File: src/rtl/load_issue_queue_pkg.sv
// Shared widths and default sizing for the load issue queue.
// lq_entry_t is the queue entry layout at the default widths.
package load_issue_queue_pkg;

  localparam int unsigned LQ_DEPTH    = 8;
  localparam int unsigned LQ_PREG_W   = 6;
  localparam int unsigned LQ_ROB_W    = 5;
  localparam int unsigned LQ_OFF_W    = 16;
  localparam int unsigned LQ_NUM_WAKE = 2;

  typedef struct packed {
    logic                 valid;
    logic                 base_rdy;
    logic [LQ_ROB_W-1:0]  rob;
    logic [LQ_PREG_W-1:0] base_tag;
    logic [LQ_PREG_W-1:0] dst_tag;
    logic [LQ_OFF_W-1:0]  offset;
  } lq_entry_t;

endpackage

File: src/rtl/load_issue_queue_age_matrix.sv
// DEPTH x DEPTH relative-age tracker with oldest-requester grant.
// Bit [i][j]=1 means entry i is older than entry j.
module load_issue_queue_age_matrix #(
  parameter int unsigned DEPTH = 8
) (
  input  logic             clk,
  input  logic             rst,
  input  logic             clear,
  input  logic [DEPTH-1:0] valid,
  input  logic [DEPTH-1:0] alloc_oh,
  input  logic [DEPTH-1:0] free_oh,
  input  logic [DEPTH-1:0] req,
  output logic [DEPTH-1:0] grant
);

  logic [DEPTH-1:0] age_q [DEPTH];
  logic [DEPTH-1:0] age_d [DEPTH];
  logic [DEPTH-1:0] blocked;

  // Free wins over alloc so a slot issued this cycle never keeps a stale ordering bit.
  always_comb begin
    for (int unsigned i = 0; i < DEPTH; i++) begin
      for (int unsigned j = 0; j < DEPTH; j++) begin
        age_d[i][j] = age_q[i][j];
        if (i == j) begin
          age_d[i][j] = 1'b0;
        end else if (clear || free_oh[i] || free_oh[j] || alloc_oh[i]) begin
          age_d[i][j] = 1'b0;
        end else if (alloc_oh[j]) begin
          age_d[i][j] = valid[i];
        end
      end
    end
  end

  always_ff @(posedge clk or posedge rst) begin
    if (rst) begin
      age_q <= '{default: '0};
    end else begin
      age_q <= age_d;
    end
  end

  // A requester is blocked if any older entry is also requesting.
  always_comb begin
    blocked = '0;
    for (int unsigned j = 0; j < DEPTH; j++) begin
      for (int unsigned i = 0; i < DEPTH; i++) begin
        if (req[i] && age_q[i][j]) begin
          blocked[j] = 1'b1;
        end
      end
    end
    grant = req & ~blocked;
  end

endmodule

File: src/rtl/load_issue_queue.sv
// Out-of-order load issue queue: tag wakeup, oldest-ready select, full flush.
module load_issue_queue
  import load_issue_queue_pkg::*;
#(
  parameter int unsigned DEPTH    = LQ_DEPTH,
  parameter int unsigned PREG_W   = LQ_PREG_W,
  parameter int unsigned ROB_W    = LQ_ROB_W,
  parameter int unsigned OFF_W    = LQ_OFF_W,
  parameter int unsigned NUM_WAKE = LQ_NUM_WAKE
) (
  input  logic                         clk,
  input  logic                         rst,
  input  logic                         flush,
  input  logic                         alloc_valid,
  output logic                         alloc_ready,
  input  logic [ROB_W-1:0]             alloc_rob,
  input  logic [PREG_W-1:0]            alloc_base_tag,
  input  logic                         alloc_base_rdy,
  input  logic [PREG_W-1:0]            alloc_dst_tag,
  input  logic [OFF_W-1:0]             alloc_offset,
  input  logic [NUM_WAKE-1:0]          wake_valid,
  input  logic [NUM_WAKE*PREG_W-1:0]   wake_tag,
  output logic                         issue_valid,
  input  logic                         issue_ready,
  output logic [ROB_W-1:0]             issue_rob,
  output logic [PREG_W-1:0]            issue_base_tag,
  output logic [PREG_W-1:0]            issue_dst_tag,
  output logic [OFF_W-1:0]             issue_offset,
  output logic [$clog2(DEPTH):0]       count,
  output logic                         empty
);

  localparam int unsigned CNT_W = $clog2(DEPTH) + 1;

  logic [DEPTH-1:0]  valid_q;
  logic [DEPTH-1:0]  base_rdy_q;
  logic [ROB_W-1:0]  rob_q      [DEPTH];
  logic [PREG_W-1:0] base_tag_q [DEPTH];
  logic [PREG_W-1:0] dst_tag_q  [DEPTH];
  logic [OFF_W-1:0]  offset_q   [DEPTH];
  logic [CNT_W-1:0]  count_q;

  logic [DEPTH-1:0] wake_hit;
  logic             alloc_wake_hit;
  logic [DEPTH-1:0] free_slot_oh;
  logic             free_found;
  logic [DEPTH-1:0] alloc_oh;
  logic [DEPTH-1:0] issue_oh;
  logic [DEPTH-1:0] ready_vec;
  logic [DEPTH-1:0] grant;
  logic             alloc_fire;
  logic             issue_fire;

  assign alloc_ready = (count_q < CNT_W'(DEPTH));
  assign alloc_fire  = alloc_valid && alloc_ready && !flush;
  assign ready_vec   = valid_q & base_rdy_q;
  assign issue_valid = |ready_vec;
  assign issue_fire  = issue_valid && issue_ready && !flush;
  assign alloc_oh    = alloc_fire ? free_slot_oh : '0;
  assign issue_oh    = issue_fire ? grant : '0;
  assign count       = count_q;
  assign empty       = (count_q == '0);

  // Wakeup CAM, including same-cycle bypass for the allocating load.
  always_comb begin
    wake_hit       = '0;
    alloc_wake_hit = 1'b0;
    for (int unsigned k = 0; k < NUM_WAKE; k++) begin
      if (wake_valid[k] && (wake_tag[k*PREG_W +: PREG_W] == alloc_base_tag)) begin
        alloc_wake_hit = 1'b1;
      end
      for (int unsigned i = 0; i < DEPTH; i++) begin
        if (wake_valid[k] && (wake_tag[k*PREG_W +: PREG_W] == base_tag_q[i])) begin
          wake_hit[i] = 1'b1;
        end
      end
    end
  end

  // Lowest-index invalid slot.
  always_comb begin
    free_slot_oh = '0;
    free_found   = 1'b0;
    for (int unsigned i = 0; i < DEPTH; i++) begin
      if (!valid_q[i] && !free_found) begin
        free_slot_oh[i] = 1'b1;
        free_found      = 1'b1;
      end
    end
  end

  load_issue_queue_age_matrix #(
    .DEPTH (DEPTH)
  ) u_age_matrix (
    .clk      (clk),
    .rst      (rst),
    .clear    (flush),
    .valid    (valid_q),
    .alloc_oh (alloc_oh),
    .free_oh  (issue_oh),
    .req      (ready_vec),
    .grant    (grant)
  );

  // One-hot grant mux; all-zero fields when nothing is ready.
  always_comb begin
    issue_rob      = '0;
    issue_base_tag = '0;
    issue_dst_tag  = '0;
    issue_offset   = '0;
    for (int unsigned i = 0; i < DEPTH; i++) begin
      if (grant[i]) begin
        issue_rob      = issue_rob      | rob_q[i];
        issue_base_tag = issue_base_tag | base_tag_q[i];
        issue_dst_tag  = issue_dst_tag  | dst_tag_q[i];
        issue_offset   = issue_offset   | offset_q[i];
      end
    end
  end

  always_ff @(posedge clk or posedge rst) begin
    if (rst) begin
      valid_q    <= '0;
      base_rdy_q <= '0;
      count_q    <= '0;
    end else if (flush) begin
      valid_q    <= '0;
      base_rdy_q <= '0;
      count_q    <= '0;
    end else begin
      for (int unsigned i = 0; i < DEPTH; i++) begin
        if (alloc_oh[i]) begin
          valid_q[i]    <= 1'b1;
          base_rdy_q[i] <= alloc_base_rdy || alloc_wake_hit;
        end else if (issue_oh[i]) begin
          valid_q[i]    <= 1'b0;
          base_rdy_q[i] <= 1'b0;
        end else if (valid_q[i] && wake_hit[i]) begin
          base_rdy_q[i] <= 1'b1;
        end
      end
      count_q <= count_q + CNT_W'(alloc_fire) - CNT_W'(issue_fire);
    end
  end

  // Payload needs no reset: it is only observed through valid entries.
  always_ff @(posedge clk) begin
    for (int unsigned i = 0; i < DEPTH; i++) begin
      if (alloc_oh[i]) begin
        rob_q[i]      <= alloc_rob;
        base_tag_q[i] <= alloc_base_tag;
        dst_tag_q[i]  <= alloc_dst_tag;
        offset_q[i]   <= alloc_offset;
      end
    end
  end

endmodule
File: config.mk
export PLATFORM = asap7
export DESIGN_NAME = load_issue_queue
export DESIGN_NICKNAME = d
export VERILOG_FILES = /design/src/rtl/load_issue_queue_pkg.sv /design/src/rtl/load_issue_queue_age_matrix.sv /design/src/rtl/load_issue_queue.sv
export SDC_FILE = /design/constraint.sdc
export NUM_CORES = 1
export LEC_CHECK = 0
export ABC_AREA = 1
export BUFFER_PORTS_ARGS = -buffer_cell BUFx3_ASAP7_75t_R
export CAP_MARGIN = 40
export CORE_UTILIZATION = 65
export CORNER = BC
export CTS_CLUSTER_SIZE = 25
export DETAILED_ROUTE_END_ITERATION = 16
export PLACE_DENSITY = 0.92
export SETUP_SLACK_MARGIN = 50.0
export SLEW_MARGIN = 20
export SYNTH_ARGS = -nofsm -noshare
export SYNTH_HDL_FRONTEND = slang
export SYNTH_HIERARCHICAL = 1
export SYNTH_MINIMUM_KEEP_SIZE = 0
export SYNTH_SLANG_ARGS = --single-unit
export TNS_END_PERCENT = 20
File: constraint.sdc
# times in ps, capacitances in fF
create_clock -name clk -period 770 [get_ports clk]
set_clock_uncertainty 10 [all_clocks]
set_input_delay 154 -clock clk [delete_from_list [all_inputs] [get_ports clk]]
set_output_delay 154 -clock clk [all_outputs]
set_load 1 [all_outputs]
==> qor.csv, run 1 <==
stage;metric;value;unit
sta;setup-violations-final;0;
placed_design;place_area;283.5;um^2
cts;clockBufferDepth;3;
routing;drt-m2-wl;1.978;mm
sta;fin_tns_setup;0;ps
power_and_ir_drop;leakagePower;0.1878;uW
cells_and_area;drive_gt1_share;18.93;%
cells_and_area;syn_to_final_growth;6.768;%
floorplanning;ioPinCount;93;
yosys;synth_flop_cell;DFFHQNx1;
yosys;syn_inst;2082;
critical_path;crit_type;flip-flop to output pin;
global_route;grtUsageTotal;14.51;%
cts;clk_pin_slew;13;ps
run;drv_cap;0;
sta;hold_viol_final;0;
global_route;grt_pass1_wl;9.444;mm
cells_and_area;nets;2237;
floorplanning;num_rows;75;
global_route;grt-ovfl-total;0;
routing;drt_first_pass_iters;6;
critical_path;critical_path.endpoint_type;output pin;
floorplanning;dieArea;510.2;um^2
yosys;async_reset_ff_share;22.35;%
cts;postCtsSetupBuffers;0;
power_and_ir_drop;p_per_area;5888;nW/um^2
critical_path;arrival;458;ps
worst_hold_path;hold_class;flip-flop to flip-flop;
routing;drt_iter0_drc;407;
sta;finalMaxSlewViolations;0;
routing;routedWlPerCell;2.619;um
worst_hold_path;worstHoldPathCells;1;
cts;ctsResizeCount;0;
critical_path;start_kind;flip-flop;
placed_design;hpwl;4.235;mm
routing;drc;0;
sta;finalCritPeriodShare;80.75;%
cts;cts_tree;done;
cts;clock_latency;74;ps
critical_path;path_max_fanout;23;
yosys;ys_seq_area_share;38.40;%
critical_path;r2r_start;valid_q[0];
global_route;first_global_vias;17420;
placed_design;gp_congestion;0.5976;
global_route;grt_max_degree;57;
floorplanning;die_h;22.59;um
worst_hold_path;holdCritStartpoint;offset_q[1][44];
routing;wl_m3;3.077;mm
critical_path;startpoint;valid_q[0];
yosys;ys.warnings.count;33;
routing;viasPerCell;8.034;
yosys;syn_area;275.5;um^2
sta;post-route-min-period;621.7;ps
cells_and_area;design_area;294.2;um^2
placed_design;port-buffer-count;92;
sta;slew_headroom;47.53;%
status;status;finished clean;
yosys;synth.distinct_cells;44;
cells_and_area;antenna_cells;0;
routing;vias;18950;
yosys;syn_area_per_cell;0.1323;um^2
critical_path;worst_ep_required_time;606;ps
floorplanning;initial_core_util;66.31;%
cts;cts-root-buf;BUFx4;
power_and_ir_drop;ir_drop;2.454;mV
cts;cts.sinks;340;
cts;cts_buffers;39;
cts;ctsHoldBuffers;0;
sta;worst_pin_slew;167.9;ps
routing;drt_wl_total;6.176;mm
sta;grt_setup_unrepaired;no;
floorplanning;fp.dieW;22.59;um
critical_path;rr_worst_depth;11;
routing;drtAntennaViolNets;0;
floorplanning;core-area;415.5;um^2
sta;fmax;1608;MHz
routing;wl_m4;942;um
cts;htree_levels;2;
yosys;synth-seq-cells;340;
critical path, stage by stage (launching register included):
cell         delay, ps
DFFASRHQNx1         65
NOR2x2              18
INVx1               24
OA21x2              23
NAND2x1             10
NOR2x1              55
INVx1               94
OAI22x1             21
OR5x1               42
BUFx3               17
power by group:
part / internal, uW / switching (uW)
sequential: 758 / 76.9
clock: 311 / 237
combinational: 182 / 167
total: 1250 / 482
routing by layer:
layer  global-route usage, %  up-vias  part of all wire [%]
M4                     3.952      166                    15
M6                         0        0                 0.032
M3                     30.80     1590                    50
M7                         0        -                     0
M5                     2.790        2                   2.8
M1                         -     6878                     -
M2                     33.02    10310                    32
final cells by class:
class                      instances  area (um^2)
clock buffer                      66        9.681
fill                            1892        121.3
multi-input combinational       1350        146.0
tie                               76        3.324
timing repair buffer             120        13.50
tap                              150        4.374
sequential                       340        105.8
inverter                         256        11.53
Yosys cell counts (all sizes together) (31+ instances only):
library cell	n	share of area (%)
AND3	52	1.7
AO21	247	7.8
AO22	49	2.3
AOI22	31	1.6
BUF	134	4.5
DFFASRHQN	76	10
DFFHQN	264	28
INV	256	4.2
NAND2	217	7.1
NAND3	50	2.9
NOR2	344	11
OA21	52	1.9
OAI22	68	3.6
XOR2	60	3.5
final timing paths:
check	to	slack, ps
hold reg to reg	offset_q[1][44]	27
min in group asynchronous	u_age_matrix/age_q[41]	91
setup reg to reg	base_rdy_q[1]	266
hold / removal	offset_q[1][44]	27
max in group asynchronous	u_age_matrix/age_q[4]	598
setup / recovery	issue_dst_tag[5]	148
sequential cells by signal (all words and copies together) (netlist names):
name,count
u_age_matrix/age_q,56
offset_q,128
base_rdy_q,8
base_tag_q,48
rob_q,40
valid_q,8
dst_tag_q,48
count,4
layout by cell type, fill, tap and decap left out, types with 20 or more instances in the layout:
cell type / instances
INVx1: 244
BUFx8: 34
AO22x1: 49
XOR2x2: 60
TIEHIx1: 76
NOR2x1: 331
OR4x1: 25
OAI22x1: 68
OA21x2: 52
NOR3x2: 20
NAND3x1: 50
DFFHQNx1: 264
XNOR2x2: 30
BUFx3: 104
AOI22x1: 31
NAND2x1: 205
AND2x2: 20
DFFASRHQNx1: 76
AO21x1: 246
AND3x1: 50
per-stage QoR:
step           cells  setup slack (ps)  util [%]  hold WS [ps]  power (uW)
3_3_place_gp    2277             236.2     67.44         26.01        1185
2_1_floorplan   2156             362.1         -         25.32        1143
6_report        2358             148.3     70.80         27.03        1732
4_1_cts         2355             158.2     70.56         26.85        1725
3_5_place_dp    2289             239.7     68.24         26.55        1195
5_1_grt         2358             140.4     70.80         27.70        1768
logic make-up after synthesis:
family / after synthesis / synth area share [%]
simple gates: 767 / 28.16
compound gates: 492 / 19.45
buf+inv: 390 / 8.646
flops: 340 / 38.40
xor+xnor: 90 / 5.239
other cells: 2 / 0.03175
fa+ha+maj: 1 / 0.07408
No activity file was read; power rests on OpenSTA's default activity.
==> run 2, diff against run 1 <==
Settings changed: CORE_UTILIZATION 65 to 56, PLACE_DENSITY 0.92 to 0.85.
Clock period 770 ps to 550 ps, I/O delays scaled along.
==> run 2 against run 1 <==
Sequential power increased by 39%. Clock-buffer cell count down 39. Register-to-register slack got worse by 120 ps. Clock power increased by 27%. Design area shrank 1.0%. Sequential share of layout area rose by 0.38 points. Global-route usage fell by 2.0 points. Power is 35% higher. Non-clock buffer count is 4 higher. Core utilization shrank 11 points. First-iteration DRC count up 4.4%. Hold slack lost 0.17 ps. Critical path type unchanged. Critical endpoint is now issue_base_tag[0].
==> qor.csv, run 2 (same netlist as run 1, synthesis figures left out) <==
stage;metric;value;unit;change
status;status;finished clean;;
routing;drt_first_pass_iters;4;;-2
sta;worst_pin_slew;174.2;ps;+6.262 ps
sta;hold_viol_final;0;;unchanged
power_and_ir_drop;p_int;1667;uW;+33%
routing;viasPerCell;7.941;;-1.2%
floorplanning;num_rows;81;;+8.0%
critical_path;r2r_slack;144;ps;-123 ps
cells_and_area;final_cell_mix;NOR2x1 (326), DFFHQNx1 (264), AO21x1 (246), INVx1 (240), NAND2x1 (205);;
critical_path;critPathBufInv;4;;+1
placed_design;port-buffer-count;92;;unchanged
power_and_ir_drop;comb_power_share;20.8;%;+0.6 points
cells_and_area;drive_gt1_share;18.27;%;-0.67 points
sta;fin_tns_setup;0;ps;unchanged
cts;cts-root-buf;BUFx8;;
critical_path;crit_path_end;issue_base_tag[0];;
routing;drt_wl_total;6.153;mm;-0.37%
sta;post-route-min-period;491.4;ps;
sta;finalCritPeriodShare;89.35;%;
critical_path;r2r_start;count[3];;
placed_design;dp.cells;2305;;+0.70%
floorplanning;initial_core_util;56.90;%;-9.4 points
critical_path;start_kind;flip-flop;;
cells_and_area;syn_to_final_growth;5.651;%;
routing;routedWlPerCell;2.628;um;+0.35%
sta;setup-violations-final;0;;unchanged
cells_and_area;largest-register;offset_q;;
critical_path;worst_ep_required_time;430;ps;-176 ps
cells_and_area;largest_reg_flops;128;;unchanged
global_route;grt-ovfl-total;0;;unchanged
power_and_ir_drop;ir_drop;4.070;mV;+66%
floorplanning;ioPinCount;93;;unchanged
floorplanning;core-area;484.2;um^2;+17%
routing;drt_iter0_drc;425;;+4.4%
cells_and_area;design_area;291.1;um^2;-1.0%
power_and_ir_drop;p_clk_share;29.6;%;-2.1 points
sta;slew_headroom;45.57;%;-2.0 points
cts;clockBufferDepth;3;;unchanged
placed_design;place_area;282.4;um^2;-0.40%
global_route;grt_max_degree;66;;+16%
critical_path;arrival;371;ps;-86 ps
sta;timing.hold.ws;26.86;ps;-0.1710 ps
power_and_ir_drop;leakagePower;0.1824;uW;-2.9%
power_and_ir_drop;switching_share;28.96;%;+1.2 points
critical_path;crit_path_max_incr_delay;64;ps;-29 ps
floorplanning;fp.dieW;24.18;um;+7.1%
cells_and_area;final_common_cell;NOR2x1;;
floorplanning;dieArea;584.7;um^2;+15%
critical_path;cp.depth;10;;+1
global_route;grtUsageTotal;12.50;%;-2.0 points
routing;drtAntennaViolNets;0;;unchanged
sta;fmax;2035;MHz;
run;drv_cap;0;;unchanged
cells_and_area;fin_cells;2341;;-0.72%
cts;cts_buffers;19;;-51%
routing;drc;0;;unchanged
critical_path;crit_chain;NOR2x2, AOI22x1, NAND2x1, NOR2x1, BUFx3, INVx2, BUFx3, OAI22x1, OR5x1, BUFx3;;
cts;cts_tree;done;;
cts;clk_pin_slew;16;ps;+3 ps
routing;vias;18590;;-1.9%
power_and_ir_drop;p_sw;679.5;uW;+41%
cells_and_area;reg_top3;offset_q: 128 flops, u_age_matrix/age_q: 56 flops;;
critical_path;cp_top_family;buffers and inverters;;
cts;clock_latency;70;ps;-3 ps
global_route;grt_pass1_wl;9.323;mm;-1.3%
placed_design;gp_congestion;0.5909;;-1.1%
critical_path;startpoint;valid_q[3];;
power_and_ir_drop;p_per_area;8060;nW/um^2;+37%
cells_and_area;antenna_cells;0;;unchanged
critical_path;rr_worst_depth;9;;-2
critical_path;path_max_fanout;20;;-13%
sta;finalMaxSlewViolations;0;;unchanged
placed_design;hpwl;4.156;mm;-1.9%
critical_path;r2r_end;u_age_matrix/age_q[19];;
critical_path;slowest_stage;DFFASRHQNx1;;
power_and_ir_drop;seq_power_share;49.6;%;+1.4 points
worst_hold_path;hold_class;flip-flop to flip-flop;;
critical_path;cp_common_cell;BUFx3;;
critical_path;critical_path.endpoint_type;output pin;;
floorplanning;die_h;24.18;um;+7.1%
cts;htree_levels;1;;-1
cts;cts.sinks;340;;unchanged
global_route;first_global_vias;16900;;-3.0%
sta;grt_setup_unrepaired;yes;;
cells_and_area;nets;2221;;-0.72%
cts;ctsHoldBuffers;0;;unchanged
critical_path;crit_type;flip-flop to output pin;;
[run 2: per-layer routing]
metal	up-vias	share of wire [%]	GRT usage, %	wire length (um)
M7	-	0	0	0
M6	0	0	0	0
M5	2	2.3	1.734	140
M4	138	13	2.727	828
M3	1412	50	26.68	3056
M2	10210	35	29.47	2127
M1	6831	-	-	-
[run 2: power groups by stage]
stage	clock network [uW]	logic, uW	registers, uW
floorplan	0	421	1180
global placement	0	469	1190
detailed placement	0	479	1190
CTS	694	484	1160
global route	721	505	1170
finish	695	487	1160
[run 2: final cells by class]
type	count	area (um^2)
inverter	256	11.59
sequential	340	105.8
clock buffer	27	6.867
tie	76	3.324
clock inverter	6	0.7582
timing repair buffer	124	11.78
tap	162	4.724
fill	2300	193.1
multi-input combinational	1350	146.3
[run 2: through the flow]
step | util [%] | total power [uW] | worst slack [ps]
after global routing | 60.12 | 2395 | 47.74
after floorplan | - | 1600 | 186.1
final | 60.12 | 2346 | 58.56
after global placement | 58.20 | 1660 | 91.70
after CTS | 59.94 | 2342 | 48.74
after detailed placement | 58.32 | 1671 | 87.65
[run 2: what timing repair did]
action,4_1_cts,5_1_grt
endpoints found under the setup margin,22,22
setup buffers,1,0
resized for setup,4,5
[run 2: worst min-delay path by stage]
stage                          start          endpoint  depth (start not counted)
finish               offset_q[1][40]   offset_q[1][40]                          1
global route         offset_q[1][40]   offset_q[1][40]                          1
CTS                  offset_q[1][44]   offset_q[1][44]                          1
detailed placement   offset_q[1][44]   offset_q[1][44]                          1
global placement     offset_q[1][40]   offset_q[1][40]                          1
floorplan           dst_tag_q[1][14]  dst_tag_q[1][14]                          1
==> run 3, diff against run 2 <==
Settings changed: ABC_CLOCK_PERIOD_IN_PS set to 550, BUFFER_PORTS_ARGS -buffer_cell BUFx3_ASAP7_75t_R to not set, CORE_UTILIZATION 56 to 58, DONT_BUFFER_PORTS set to 1.
==> run 3 against run 2 <==
Sequential power is essentially flat. Core utilization grew 0.16 points. Die area shrank 3.2%. Clock power grew 3.0%. Clock-buffer cell count shrank 2. Maximum frequency grew 0.53%.
==> qor.csv, run 3 (same netlist as run 1, synthesis figures left out) <==
stage;metric;value;unit;change
status;status;finished clean;;
sta;hold_viol_final;0;;unchanged
floorplanning;dieArea;566.2;um^2;-3.2%
run;drv_cap;0;;unchanged
critical_path;critical_path.endpoint_type;output pin;;
cts;clock_latency;71;ps;about the same
routing;viasPerCell;7.963;;+0.27%
placed_design;gp_congestion;0.6134;;+3.8%
cts;clockBufferDepth;3;;unchanged
power_and_ir_drop;ir_drop;3.942;mV;-3.1%
sta;grt_setup_unrepaired;yes;;
sta;slew_headroom;49.73;%;+4.2 points
cells_and_area;final_cell_mix;NOR2x1 (331), DFFHQNx1 (264), AO21x1 (246), INVx1 (242), NAND2x1 (205);;
routing;drc;0;;unchanged
sta;setup-violations-final;0;;unchanged
cells_and_area;drive_gt1_share;14.41;%;-3.9 points
critical_path;r2r_end;u_age_matrix/age_q[8];;
worst_hold_path;holdCritStartpoint;offset_q[1][38];;
critical_path;path_max_fanout;23;;+15%
global_route;grt-ovfl-total;0;;unchanged
cts;cts_buffers;19;;unchanged
global_route;grtUsageTotal;12.77;%;+0.27 points
routing;drtAntennaViolNets;0;;unchanged
routing;vias;17910;;-3.7%
sta;worst_pin_slew;160.9;ps;-13.31 ps
routing;drt_first_pass_iters;4;;unchanged
cts;cts-root-buf;BUFx8;;
floorplanning;core-area;470.1;um^2;-2.9%
cts;cts.sinks;340;;unchanged
global_route;grt_max_degree;50;;-24%
critical_path;r2r_start;valid_q[6];;
placed_design;hpwl;4.156;mm;about the same
critical_path;start_kind;flip-flop;;
global_route;first_global_vias;16190;;-4.2%
sta;fin_tns_setup;0;ps;unchanged
cts;cts_tree;done;;
sta;finalCritPeriodShare;88.89;%;-0.47 points
cells_and_area;design_area;283.4;um^2;-2.7%
critical_path;crit_type;flip-flop to output pin;;
sta;finalMaxSlewViolations;0;;unchanged
worst_hold_path;min_to;offset_q[1][38];;
sta;timing.hold.ws;26.59;ps;-0.2734 ps
worst_hold_path;hold_class;flip-flop to flip-flop;;
sta;fmax;2046;MHz;+0.53%
power_and_ir_drop;p_per_area;8187;nW/um^2;+1.6%
cts;htree_levels;1;;unchanged
critical_path;r2r_slack;141;ps;-3 ps
cells_and_area;final_common_cell;NOR2x1;;
floorplanning;num_rows;80;;-1.2%
routing;drt_wl_total;6.082;mm;-1.2%
cells_and_area;utilization;60.28;%;+0.16 points
cells_and_area;largest_reg_flops;128;;unchanged
placed_design;port-buffer-count;0;;-100%
critical_path;arrival;369;ps;-3 ps
cells_and_area;syn_to_final_growth;2.841;%;
worst_hold_path;worstHoldPathCells;1;;unchanged
sta;post-route-min-period;488.9;ps;-2.574 ps
routing;routedWlPerCell;2.704;um;+2.9%
cells_and_area;antenna_cells;0;;unchanged
global_route;grt_pass1_wl;9.115;mm;-2.2%
placed_design;place_area;274.6;um^2;-2.8%
cts;clk_pin_slew;17;ps;about the same
cells_and_area;reg_top3;offset_q: 128 flops, u_age_matrix/age_q: 56 flops;;
floorplanning;die_h;23.80;um;-1.6%
floorplanning;fp.dieW;23.80;um;-1.6%
cells_and_area;nets;2130;;-4.1%
floorplanning;ioPinCount;93;;unchanged
critical_path;rr_worst_depth;10;;+1
floorplanning;initial_core_util;58.62;%;+1.7 points
critical_path;worst_ep_required_time;430;ps;about the same
routing;drt_iter0_drc;425;;unchanged
power_and_ir_drop;leakagePower;0.1762;uW;-3.4%
cells_and_area;largest-register;offset_q;;
==> run 3: worst max path at each step <==
stage,start,endpoint,slack [ps],cells after the start
2_1_floorplan,valid_q[3],issue_offset[1],186,10
3_3_place_gp,valid_q[0],base_rdy_q[1],108,12
3_5_place_dp,valid_q[0],base_rdy_q[1],100,12
4_1_cts,valid_q[0],issue_dst_tag[5],40,9
5_1_grt,valid_q[6],issue_offset[7],49,8
6_report,valid_q[6],issue_offset[15],61,8
==> run 3: final cells by class <==
cell class	instances	area [um^2]
fillers	2183	186.7
well taps	160	4.666
multi-input cells	1350	146.0
flip-flops and latches	340	105.8
repair buffers	33	4.024
inverters	256	11.56
clock inverters	9	1.079
tie cells	76	3.324
clock buffers	25	6.940
==> run 3: power breakdown <==
part | switching (uW) | internal, uW
Clock | 347 | 370
Combinational | 206 | 233
Sequential | 106 | 1060
Total | 659 | 1660
==> run 3: critical path: stages (launching register included) <==
cell,delay [ps]
DFFASRHQNx1,55
NOR2x1,43
OA21x2,27
NAND2x1,10
NOR2x1,49
INVx1,25
BUFx3,24
OAI22x1,12
OR5x1,38
==> run 3: per-layer routing <==
layer | global-route usage [%] | routed length, um | up-vias
M1 | - | - | 6652
M2 | 29.82 | 2050 | 9759
M3 | 26.77 | 2993 | 1367
M4 | 3.513 | 885 | 131
M5 | 2.089 | 153 | 0
M6 | 0 | 0 | 0
M7 | 0 | 0 | -
==> run 3: timing repair <==
| item | 4_1_cts | 5_1_grt |
|---|---|---|
| resized for setup | 1 | 1 |
| setup buffers | 0 | 1 |
| cloned | 0 | 0 |
| endpoints found under the setup margin | 18 | 13 |
| hold buffers | 0 | 0 |
==> run 3: stage by stage <==
step | power (uW) | worst slack (ps) | std cells
global placement | 1614 | 107.9 | 2209
floorplan | 1600 | 186.1 | 2156
finish | 2320 | 61.13 | 2249
global route | 2368 | 49.18 | 2249
CTS | 2316 | 40.09 | 2246
detailed placement | 1625 | 99.50 | 2212
